[config.mk]
export PLATFORM = ihp-sg13g2
export DESIGN_NAME = sync_fifo_width_packer
export DESIGN_NICKNAME = d
export VERILOG_FILES = /design/src/rtl/sync_fifo_width_packer.sv
export SDC_FILE = /design/constraint.sdc
export NUM_CORES = 1
export LEC_CHECK = 0
export BUFFER_PORTS_ARGS = -buffer_cell sg13g2_buf_4
export CAP_MARGIN = 0
export CORE_MARGIN = 25
export CORE_UTILIZATION = 35
export CTS_CLUSTER_SIZE = 7
export DETAILED_ROUTE_END_ITERATION = 10
export SETUP_SLACK_MARGIN = 0.2
export SLEW_MARGIN = 20
export SYNTH_ARGS = -nofsm -noshare
export SYNTH_HDL_FRONTEND = slang
export SYNTH_SLANG_ARGS = --single-unit
[constraint.sdc]
create_clock -name i_clk -period 1 [get_ports i_clk]
set_input_delay 0.2 -clock i_clk [delete_from_list [all_inputs] [get_ports i_clk]]
set_output_delay 0.2 -clock i_clk [all_outputs]
set_load 0.005 [all_outputs]
[src/rtl/sync_fifo_width_packer.sv]
// sync_fifo_width_packer
// Packs RATIO narrow upstream words into one OUT_WIDTH word for the sync_fifo
// write side. A lane-valid mask (o_keep) accompanies each packed word so that
// a word cut short by i_last can be flushed with only its received lanes
// marked valid. The packed word, mask and valid bit are registered.
//
// Build option: define SYNC_FIFO_PACKER_MSB_FIRST_EN to place the first
// received word in the MSBs of o_data (default: first word in the LSBs).
// o_keep bit k always refers to the k-th received word in either build.

module sync_fifo_width_packer #(
  parameter int IN_WIDTH  = 8,
  parameter int RATIO     = 4,
  parameter int OUT_WIDTH = IN_WIDTH * RATIO,
  parameter int CNT_WIDTH = $clog2(RATIO)
) (
  input  logic                 i_clk,
  input  logic                 i_rst_n,
  input  logic                 i_valid_s,
  input  logic [IN_WIDTH-1:0]  i_data,
  input  logic                 i_last,
  output logic                 o_ready_s,
  output logic                 o_valid_m,
  output logic [OUT_WIDTH-1:0] o_data,
  output logic [RATIO-1:0]     o_keep,
  input  logic                 i_ready_m
);

  localparam int                   ACC_WIDTH = (RATIO - 1) * IN_WIDTH;
  localparam logic [CNT_WIDTH-1:0] LAST_LANE = CNT_WIDTH'(RATIO - 1);

  typedef enum logic [0:0] {
    ST_ACCUM      = 1'b0,
    ST_FLUSH_PEND = 1'b1
  } state_e;

  state_e                 state_q, state_d;
  logic [CNT_WIDTH-1:0]   cnt_q, cnt_d;
  logic [ACC_WIDTH-1:0]   acc_q, acc_d;
  logic [OUT_WIDTH-1:0]   data_q, data_d;
  logic [RATIO-1:0]       keep_q, keep_d;
  logic                   valid_q, valid_d;

  logic                   out_free_s;
  logic                   in_fire_s;
  logic                   load_s;
  logic [OUT_WIDTH-1:0]   acc_ext_s;
  logic [OUT_WIDTH-1:0]   packed_s;
  logic [RATIO-1:0]       keep_s;
  logic [IN_WIDTH-1:0]    lane_s;

  // The output register can take a new word when empty or draining this cycle.
  assign out_free_s = ~valid_q | i_ready_m;

  // A full word needs out_free; a flush in progress blocks all input.
  assign o_ready_s = i_rst_n & (state_q == ST_ACCUM) &
                     ((cnt_q != LAST_LANE) | out_free_s);

  assign in_fire_s = i_valid_s & o_ready_s;

  // Accumulator widened to RATIO lanes so every lane index is in range.
  assign acc_ext_s = {{IN_WIDTH{1'b0}}, acc_q};

  // Assemble the candidate packed word: lanes 0..cnt valid, upper lanes zero.
  // In ACCUM the completing lane comes straight from i_data; in FLUSH_PEND it
  // was already written into the accumulator.
  always_comb begin
    packed_s = {OUT_WIDTH{1'b0}};
    keep_s   = {RATIO{1'b0}};
    lane_s   = {IN_WIDTH{1'b0}};
    for (int k = 0; k < RATIO; k++) begin
      if ((CNT_WIDTH'(k) == cnt_q) && (state_q == ST_ACCUM)) begin
        lane_s = i_data;
      end else if (CNT_WIDTH'(k) <= cnt_q) begin
        lane_s = acc_ext_s[k*IN_WIDTH +: IN_WIDTH];
      end else begin
        lane_s = {IN_WIDTH{1'b0}};
      end
      keep_s[k] = (CNT_WIDTH'(k) <= cnt_q);
`ifdef SYNC_FIFO_PACKER_MSB_FIRST_EN
      packed_s[(RATIO-1-k)*IN_WIDTH +: IN_WIDTH] = lane_s;
`else
      packed_s[k*IN_WIDTH +: IN_WIDTH] = lane_s;
`endif
    end
  end

  // Next-state, lane counter, accumulator and output-register load decisions.
  always_comb begin
    state_d = state_q;
    cnt_d   = cnt_q;
    acc_d   = acc_q;
    data_d  = data_q;
    keep_d  = keep_q;
    valid_d = valid_q;
    load_s  = 1'b0;

    if (valid_q && i_ready_m) begin
      valid_d = 1'b0;
    end else begin
      valid_d = valid_q;
    end

    case (state_q)
      ST_ACCUM: begin
        if (in_fire_s) begin
          if (cnt_q == LAST_LANE) begin
            load_s = 1'b1;
            cnt_d  = {CNT_WIDTH{1'b0}};
          end else if (!i_last) begin
            for (int k = 0; k < RATIO - 1; k++) begin
              if (CNT_WIDTH'(k) == cnt_q) begin
                acc_d[k*IN_WIDTH +: IN_WIDTH] = i_data;
              end else begin
                acc_d[k*IN_WIDTH +: IN_WIDTH] = acc_q[k*IN_WIDTH +: IN_WIDTH];
              end
            end
            cnt_d = cnt_q + CNT_WIDTH'(1);
          end else if (out_free_s) begin
            load_s = 1'b1;
            cnt_d  = {CNT_WIDTH{1'b0}};
          end else begin
            // Partial word cannot leave yet: park it and hold cnt as its last lane.
            for (int k = 0; k < RATIO - 1; k++) begin
              if (CNT_WIDTH'(k) == cnt_q) begin
                acc_d[k*IN_WIDTH +: IN_WIDTH] = i_data;
              end else begin
                acc_d[k*IN_WIDTH +: IN_WIDTH] = acc_q[k*IN_WIDTH +: IN_WIDTH];
              end
            end
            state_d = ST_FLUSH_PEND;
          end
        end else begin
          cnt_d = cnt_q;
        end
      end
      ST_FLUSH_PEND: begin
        if (out_free_s) begin
          load_s  = 1'b1;
          cnt_d   = {CNT_WIDTH{1'b0}};
          state_d = ST_ACCUM;
        end else begin
          state_d = ST_FLUSH_PEND;
        end
      end
      default: begin
        state_d = ST_ACCUM;
        cnt_d   = {CNT_WIDTH{1'b0}};
      end
    endcase

    // A load wins over a same-cycle drain, giving back-to-back words.
    if (load_s) begin
      valid_d = 1'b1;
      data_d  = packed_s;
      keep_d  = keep_s;
    end else begin
      data_d  = data_q;
      keep_d  = keep_q;
    end
  end

  // State, counter, accumulator and output register with asynchronous clear.
  always_ff @(posedge i_clk or negedge i_rst_n) begin
    if (!i_rst_n) begin
      state_q <= ST_ACCUM;
      cnt_q   <= {CNT_WIDTH{1'b0}};
      acc_q   <= {ACC_WIDTH{1'b0}};
      data_q  <= {OUT_WIDTH{1'b0}};
      keep_q  <= {RATIO{1'b0}};
      valid_q <= 1'b0;
    end else begin
      state_q <= state_d;
      cnt_q   <= cnt_d;
      acc_q   <= acc_d;
      data_q  <= data_d;
      keep_q  <= keep_d;
      valid_q <= valid_d;
    end
  end

  assign o_valid_m = valid_q;
  assign o_data    = data_q;
  assign o_keep    = keep_q;

endmodule

==> metrics.md, run 1 <==
| Metric | Value |
|---|---|
| Failing checks | max-fanout violations, negative setup slack |
| RSZ-0062 raised after global routing | yes |
| GP Congestion | 0.507 |
| Total number of vias | 2199 |
| Clock tree sinks | 64 |
| R2r worst-path depth | 6 |
| Via density | 5.53 |
| Post-synthesis compound-gate area fraction | 0.0455 |
| Max-fanout violation count | 1 |
| Xor and xnor fraction of the mapped netlist area | 0 |
| Most common cell after layout, fill and taps aside | buf_1 |
| Number of primary I/O pins | 51 |
| Detail Placement HPWL | 7830 um |
| Initial drt markers | 80 |
| P_int | 8020 uW |
| Fraction of layout cells with a size suffix above 1 | 0.374 |
| Gr ovfl total | 0 |
| Post-route DRC violation count | 0 |
| Period minus WS final | 1.14 ns |
| # setup viols final | 40 |
| Simple-gate portion of the synthesized area | 0.0796 |
| Die area | 0.0307 mm^2 |
| TritonCTS clock tree | done |
| Worst Clk Skew | 0.00286 ns |
| Dpl cell area | 0.00652 mm^2 |
| Sequential cell fraction of total power | 0.526 |
| Routed wl Metal3 | 4710 um |
| Synth Warn # | 1 |
| Mux contribution to synthesized area | 0.251 |
| Setup TNS after final layout | -2.90 ns |
| Core Footprint | 0.0151 mm^2 |
| Port bufs | 50 |
| Tapcells | 0 |
| Min-Delay Path Class | in -> reg |
| Synth cell types | 21 |
| Seq cells post-synth | 64 |
| FILL cells | 817 |
| H-tree levels | 4 |
| Final Worst Setup Slack | -0.138 ns |
| Starting Density | 0.364 |
| Clk Latency, worst-skew pair | 0.33 ns |
| Die Ht | 175 um |
| Final period utilization | 1.14 |
| Pin count of the biggest net entering global routing | 17 |
| Syn Area/Cell | 24.0 um^2 |
| Hold violation total from the final report | 0 |
| Post-route ant nets | 0 |
| Routed WL | 11100 um |
| Comb power frac | 0.258 |
| Rows | 32 |
| Post-Synthesis Cells | 229 |
| Number of buffers created by CTS | 17 |
| Max Fclk | 879 MHz |
| Vias in the first global route | 2462 |
| Metal4 WL | 202 um |
| Setup CP Type | reg -> out |
| Die width | 175 um |
| Lkg Pwr | 0.529 uW |
| Max-Cap Viols | 0 |
| Power Density | 1260 mW/mm^2 |
| Crit start category | flop |
| Critical-path top delay cell | dfrbpq_2 |
| Arrival time at the worst endpoint | 0.94 ns |
| Slew margin rel. | 0.902 |
| WL Metal2 | 6180 um |
| Drt pass-1 iters | 4 |
| CTS Root Cell | buf_4 |
| Antenna diode count | 0 |
| Switching power | 1930 uW |
| Area delta synth->final | 43.3% |
| Max incr delay on CP | 0.19 ns |
| VDD IR max | 14.4 mV |
| Clock Path Buffers | 2 |
| Tot GR Track Use | 0.0502 |
| Netlist Area Pre-Place | 0.00550 mm^2 |
| Final Max Slew Viols | 0 |
| Most frequent cells in the layout | buf_1, mux2_1, buf_8 |
| First-pass GRT wire length | 17100 um |
| CP Cell Sequence | buf_8 -> buf_16 -> nand2b_1 -> a21oi_2 -> buf_4 |
| Status | complete, but fails checks |
| Worst hold stages | 2 |
| Switching Share | 0.194 |
| Initial antenna violation count | 0 |
| Clk slew on worst S/H paths | 0.03 ns |
| Final nets | 398 |
| FF/Latch Area | 0.00320 mm^2 |
| Register area share after synthesis | 0.571 |
| Area occupied by multi-input gates | 0.00210 mm^2 |
| Worst Setup End Kind | output port |
| Post-CTS Hold Buffers | 0 |
| Final std cell area, no fill | 0.00788 mm^2 |
| Clock power share | 0.216 |
| Largest family of logic cells by synthesized area | multiplexers |
| WL/cell | 27.9 um |
| CP max FO | 2 |
| Net Count, Synth | 242 |
| WP data required | 0.80 ns |
| Worst Tran Pin Value | 0.245 ns |
-- what timing repair did --
| action | in CTS | in global routing |
|---|---|---|
| resized for setup | 89 | 13 |
| setup endpoints to repair | 102 | 109 |
| setup buffers | 37 | 3 |
| pin swaps | 4 | 3 |
-- cell families (layout without fill, tap and decap cells) --
kind of cell / count (synthesis) / in the layout
compound gates: 25 / 25
buf+inv: 15 / 184
flops: 64 / 64
mux: 76 / 76
simple gates: 49 / 49
-- worst max-delay path: cells and delay by family (launching register included) --
kind	cells	cell delay (ns)
flops	1	0.19
buf+inv	3	0.25
simple gates	1	0.10
compound gates	1	0.08
-- worst paths after layout --
kind | start | end | slack (ns)
setup reg to reg | state_q | o_data[12] | -0.11
setup / recovery | state_q | o_ready_s | -0.14
min in group asynchronous | i_rst_n | acc_q[17] | 0.29
hold / removal | i_data[6] | acc_q[14] | 0.09
max in group asynchronous | i_rst_n | o_data[9] | 0.34
hold reg to reg | acc_q[22] | acc_q[22] | 0.32
-- per-layer routing --
metal / GRT usage / part of all wire / up-vias
Metal3: 0.0801 / 0.42 / 41
Metal4: 0.000578 / 0.018 / 0
Metal1: - / - / 1193
Metal5: 0 / 0 / -
Metal2: 0.125 / 0.56 / 965
-- power by group through the flow --
stage | Clock [uW] | Sequential [uW] | Combinational (uW)
final | 2150 | 5230 | 2570
after global routing | 2300 | 5320 | 2800
after CTS | 2170 | 5240 | 2590
after detailed placement | 0 | 5140 | 2020
after global placement | 0 | 5130 | 1990
after floorplan | 0 | 5030 | 1090
-- area by class of cell --
class | instances | share of cell area
Multi-Input combinational cell | 150 | 0.267
Timing Repair Buffer | 149 | 0.261
Inverter | 3 | 0.00230
Sequential cell | 64 | 0.407
Clock buffer | 32 | 0.0636
-- flip-flops by register name, summed over array words and instances (netlist names) --
signal,cells
state_q,1
o_data,32
o_valid_m,1
acc_q,24
cnt_q,2
o_keep,4
-- metrics by stage --
| stage | total power, uW | utilization | setup WS, ns | hold slack, ns | cells |
|---|---|---|---|---|---|
| CTS | 10000 | 0.515 | -0.137 | 0.0774 | 395 |
| global route | 10400 | 0.522 | -0.223 | 0.0657 | 398 |
| finish | 9950 | 0.522 | -0.138 | 0.0908 | 398 |
| floorplan | 6110 | - | -0.0542 | 0.290 | 229 |
| detailed placement | 7160 | 0.432 | -0.128 | 0.312 | 326 |
| global placement | 7120 | 0.432 | -0.0888 | 0.308 | 326 |
-- synth_stat cells (all sizes together) --
master / instances / area share
a21oi: 4 / 0.0076
a22oi: 10 / 0.020
and2: 17 / 0.028
buf: 12 / 0.051
dfrbpq: 64 / 0.57
inv: 3 / 0.0030
mux2: 76 / 0.25
nand2: 12 / 0.016
nand2b: 2 / 0.0033
nand3: 4 / 0.0066
nand3b: 4 / 0.0092
nor2: 6 / 0.0092
nor2b: 3 / 0.0056
o21ai: 11 / 0.018
or2: 1 / 0.0017
Power figures use the tool's default switching activity.
==> inputs of run 2 (changes only) <==
--- a/config.mk
+++ b/config.mk
@@ -5,10 +5,11 @@
 export SDC_FILE = /design/constraint.sdc
 export NUM_CORES = 1
 export LEC_CHECK = 0
+export ABC_CLOCK_PERIOD_IN_PS = 1000
 export BUFFER_PORTS_ARGS = -buffer_cell sg13g2_buf_4
 export CAP_MARGIN = 0
 export CORE_MARGIN = 25
-export CORE_UTILIZATION = 35
+export CORE_UTILIZATION = 37
 export CTS_CLUSTER_SIZE = 7
 export DETAILED_ROUTE_END_ITERATION = 10
 export SETUP_SLACK_MARGIN = 0.2
==> metrics.md, run 2 (synthesis gave the netlist of run 1 again) <==
| Metric | Value |
|---|---|
| Failing checks | max-fanout violations, negative setup slack |
| Fraction of layout cells with a size suffix above 1 | 0.374 |
| Post-route DRC violation count | 0 |
| Routed WL | 10700 um |
| TritonCTS clock tree | done |
| Worst hold stages | 2 |
| Tapcells | 0 |
| Gr ovfl total | 0 |
| Max-Cap Viols | 0 |
| Final nets | 390 |
| Clk Latency, worst-skew pair | 0.33 ns |
| Max-fanout violation count | 1 |
| Min-Delay Path Class | in -> reg |
| Die area | 0.0295 mm^2 |
| Area occupied by multi-input gates | 0.00209 mm^2 |
| Detail Placement HPWL | 7670 um |
| Grt Metal2 use | 0.123 |
| FF/Latch Area | 0.00320 mm^2 |
| Die Ht | 172 um |
| Vias in the first global route | 2366 |
| Post-route ant nets | 0 |
| WL/cell | 27.5 um |
| Core Footprint | 0.0142 mm^2 |
| WP data required | 1.21 ns |
| VDD IR max | 17.7 mV |
| RSZ-0062 raised after global routing | yes |
| Worst Clk Skew | 0.00405 ns |
| Setup CP Type | reg -> reg |
| Most frequent cells in the layout | mux2_1, buf_1, buf_8 |
| H-tree levels | 4 |
| Crit start category | flop |
| Rows | 31 |
| Lkg Pwr | 0.474 uW |
| Largest register FFs | 32 |
| Most Crowded Layer GR | Metal2 |
| Setup TNS after final layout | -5.07 ns |
| Slew margin rel. | 0.914 |
| Number of primary I/O pins | 51 |
| Clock Path Buffers | 2 |
| Period minus WS final | 1.14 ns |
| Drt pass-1 iters | 4 |
| Metal4 usage | 0 |
| Final Max Slew Viols | 0 |
| Clock tree sinks | 64 |
| CP max FO | 8 |
| Clk slew on worst S/H paths | 0.03 ns |
| Antenna diode count | 0 |
| Power Density | 1270 mW/mm^2 |
| Max Fclk | 878 MHz |
| Initial antenna violation count | 0 |
| Tot GR Track Use | 0.0510 |
| Fin Hold WS | 0.0870 ns |
| Status | complete, but fails checks |
| Initial drt markers | 79 |
| FILL cells | 744 |
| R2r worst-path depth | 7 |
| Starting Density | 0.388 |
| Total number of vias | 2145 |
| # setup viols final | 60 |
| Final std cell area, no fill | 0.00786 mm^2 |
| Pin count of the biggest net entering global routing | 17 |
| Worst Setup End Kind | flop |
| Arrival time at the worst endpoint | 1.35 ns |
| Dpl cell area | 0.00647 mm^2 |
| Port bufs | 50 |
| Die width | 172 um |
| Worst Tran Pin Value | 0.216 ns |
| Number of buffers created by CTS | 17 |
| First-pass GRT wire length | 16400 um |
| CTS Root Cell | buf_4 |
| Final Worst Setup Slack | -0.140 ns |
| Area delta synth->final | 43.1% |
| Hold violation total from the final report | 0 |
| Final period utilization | 1.14 |
| Routing usage on Metal3 | 0.0852 |
| GP Congestion | 0.526 |
| Via density | 5.50 |
==> run 2: report_power, final <==
group          switching (uW)  internal, uW  total (uW)
Sequential                403          4830        5230
Clock                     735          1370        2110
Combinational             747          1890        2630
==> run 2: critical path, stage by stage (launching register included) <==
cell	delay, ns
dfrbpq_2	0.20
and2_1	0.10
buf_2	0.08
a21oi_2	0.07
a22oi_1	0.16
buf_8	0.15
buf_1	0.09
mux2_1	0.17
==> run 2: through the flow <==
stage / util / std cells / setup slack [ns] / power [uW]
finish: 0.555 / 390 / -0.140 / 9970
global route: 0.555 / 390 / -0.193 / 10500
CTS: 0.540 / 377 / -0.130 / 9960
detailed placement: 0.457 / 315 / -0.103 / 7130
global placement: 0.457 / 315 / -0.0920 / 7100
floorplan: - / 229 / -0.0542 / 6110
==> run 2: timing repair <==
item	CTS	global route
pin swaps	3	4
endpoints found under the hold margin	0	0
setup endpoints to repair	100	110
hold buffers	0	0
setup buffers	30	13
resized for setup	84	16
gates cloned	0	0
==> run 2: per-layer routing <==
metal | vias up | part of all wire | wire length, um
Metal1 | 1175 | - | -
Metal4 | 0 | 0.0092 | 99
Metal2 | 949 | 0.55 | 5930
Metal5 | - | 0 | 0
Metal3 | 21 | 0.44 | 4700
==> run 2: final cells by class <==
cell class                 count  area share
timing repair buffer         141       0.259
sequential                    64       0.407
multi-input combinational    150       0.266
inverter                       3     0.00369
clock buffer                  32      0.0637
==> run 2: worst paths after layout <==
path / from / endpoint / slack [ns]
max: cnt_q[1] / o_data[22] / -0.14
min: i_data[7] / acc_q[7] / 0.09
max reg2reg: cnt_q[1] / o_data[22] / -0.14
min reg2reg: acc_q[5] / acc_q[5] / 0.32
max in group asynchronous: i_rst_n / acc_q[14] / 0.33
min in group asynchronous: i_rst_n / o_data[31] / 0.20
==> inputs of run 3 (changes only) <==
--- a/config.mk
+++ b/config.mk
@@ -9,9 +9,10 @@
 export BUFFER_PORTS_ARGS = -buffer_cell sg13g2_buf_4
 export CAP_MARGIN = 0
 export CORE_MARGIN = 25
-export CORE_UTILIZATION = 37
+export CORE_UTILIZATION = 51
 export CTS_CLUSTER_SIZE = 7
 export DETAILED_ROUTE_END_ITERATION = 10
+export PLACE_DENSITY = 0.78
 export SETUP_SLACK_MARGIN = 0.2
 export SLEW_MARGIN = 20
 export SYNTH_ARGS = -nofsm -noshare
==> metrics.md, run 3 (synthesis gave the netlist of run 1 again) <==
| Metric | Value |
|---|---|
| R2r worst-path depth | 8 |
| Most common cell after layout, fill and taps aside | buf_1 |
| Slew margin rel. | 0.904 |
| Switching power | 2000 uW |
| Post-route ant nets | 0 |
| Max Fclk | 839 MHz |
| Post-CTS Hold Buffers | 0 |
| TritonCTS clock tree | done |
| Routed WL | 11600 um |
| Most used cell, CP | buf_2 |
| Worst R2R End | o_data[23] |
| Final period utilization | 1.19 |
| Final Worst Setup Slack | -0.192 ns |
| Worst Setup End Kind | flop |
| Power Density | 1270 mW/mm^2 |
| H-tree levels | 4 |
| Clk Latency, worst-skew pair | 0.33 ns |
| Sequential cell fraction of total power | 0.518 |
| Final Max Slew Viols | 0 |
| Setup TNS after final layout | -9.03 ns |
| Final nets | 401 |
| Post-Layout Cell Count | 401 |
| Port bufs | 50 |
| RSZ-0062 raised after global routing | yes |
| Antenna diode count | 0 |
| Number of buffers created by CTS | 17 |
| Most frequent cells in the layout | buf_1, mux2_1, buf_8 |
| Placed insts | 314 |
| Lkg Pwr | 0.249 uW |
| Hold Path Origin | i_data[0] |
| Switching Share | 0.197 |
| Vias in the first global route | 2448 |
| Rows | 27 |
| Max-fanout violation count | 1 |
| # setup viols final | 65 |
| Pin count of the biggest net entering global routing | 17 |
| Worst r2r src | cnt_q[1] |
| Min-Delay Path Class | in -> reg |
| Final core occ | 0.757 |
| Initial antenna violation count | 0 |
| Fraction of layout cells with a size suffix above 1 | 0.369 |
| Status | complete, but fails checks |
| Design Power | 10100 uW |
| Max-Cap Viols | 0 |
| CTS Root Cell | buf_4 |
| Critical-path top delay cell | dfrbpq_2 |
| Worst hold stages | 2 |
| Die width | 154 um |
| Failing checks | max-fanout violations, negative setup slack |
| VDD IR max | 8.21 mV |
| Drt pass-1 iters | 4 |
| Core Footprint | 0.0105 mm^2 |
| Hold violation total from the final report | 0 |
| Detail Placement HPWL | 7410 um |
| Clock Path Buffers | 2 |
| Clock tree sinks | 64 |
| First-pass GRT wire length | 17500 um |
| Number of primary I/O pins | 51 |
| Arrival time at the worst endpoint | 1.41 ns |
| GP Congestion | 0.504 |
| Initial drt markers | 119 |
| CP max FO | 5 |
| WP data required | 1.21 ns |
| Worst Tran Pin Value | 0.241 ns |
| Hold Path End | acc_q[0] |
| Die area | 0.0237 mm^2 |
| P_int | 8110 uW |
| Clk slew on worst S/H paths | 0.03 ns |
| CP top delay family | buffers and inverters |
| WL/cell | 29.0 um |
| Crit start category | flop |
| Crit path buffers/inverters | 4 |
| Area delta synth->final | 45.1% |
| Die Ht | 154 um |
| Gr ovfl total | 0 |
| Tot GR Track Use | 0.0670 |
| Worst Clk Skew | 0.00332 ns |
| Largest register FFs | 32 |
| Via density | 5.75 |
| Post-route DRC violation count | 0 |
| Clock power share | 0.211 |
| Starting Density | 0.522 |
| Setup CP Type | reg -> reg |
| Comb power frac | 0.271 |
| Worst reg-to-reg setup slack | -0.19 ns |
| Total number of vias | 2305 |
| Max incr delay on CP | 0.20 ns |
| Tapcells | 0 |
| CP Cell Sequence | and2_1 -> buf_2 -> a21oi_2 -> a22oi_1 -> buf_2 -> buf_8 -> buf_1 -> mux2_1 |
| Period minus WS final | 1.19 ns |
[run 3: worst reg2reg max path, delay by kind of cell (launching register included)]
family,cells,stage delay [ns]
DFF,1,0.20
buffers and inverters,4,0.37
AOI/OAI and AO/OA,2,0.21
and+or+nand+nor,1,0.12
muxes,1,0.16
[run 3: worst max path at each step]
| stage | from | end | slack, ns | cells after the start |
|---|---|---|---|---|
| global route | cnt_q[1] | o_data[23] | -0.24 | 8 |
| global placement | i_ready_m | o_data[2] | -0.08 | 7 |
| finish | cnt_q[1] | o_data[23] | -0.19 | 8 |
| floorplan | cnt_q[0] | o_keep[2] | -0.05 | 7 |
| CTS | state_q | o_ready_s | -0.08 | 4 |
| detailed placement | i_ready_m | o_data[31] | -0.10 | 7 |
[run 3: layer usage]
metal | GRT usage | vias up | routed length [um]
Metal1 | - | 1206 | -
Metal2 | 0.175 | 1063 | 6730
Metal3 | 0.101 | 36 | 4670
Metal4 | 0 | 0 | 222
Metal5 | 0 | - | 0
[run 3: per-stage QoR]
stage / setup slack (ns) / cell area, um^2 / hold slack [ns]
5_1_grt: -0.235 / 7970 / 0.0637
2_1_floorplan: -0.0542 / 5510 / 0.290
3_5_place_dp: -0.102 / 6480 / 0.305
4_1_cts: -0.0776 / 7730 / 0.0689
6_report: -0.192 / 7970 / 0.0851
3_3_place_gp: -0.0834 / 6480 / 0.302
[run 3: what timing repair did]
action / CTS / global route
pin swaps: 2 / 0
setup buffers: 43 / 12
resized for setup: 81 / 19
endpoints found under the setup margin: 102 / 102
[run 3: final cells by class]
| class | count | area [um^2] |
|---|---|---|
| sequential | 64 | 3200 |
| fill | 406 | 2560 |
| timing repair buffer | 152 | 2160 |
| multi-input combinational | 150 | 2080 |
| clock buffer | 32 | 501 |
| inverter | 3 | 29.0 |
[run 3: power groups by stage]
| stage | Sequential, uW | Combinational [uW] | Clock (uW) |
|---|---|---|---|
| after floorplan | 5030 | 1090 | 0 |
| after global placement | 5100 | 1970 | 0 |
| after detailed placement | 5130 | 2010 | 0 |
| after CTS | 5220 | 2660 | 2160 |
| after global routing | 5320 | 2960 | 2280 |
| final | 5240 | 2740 | 2130 |
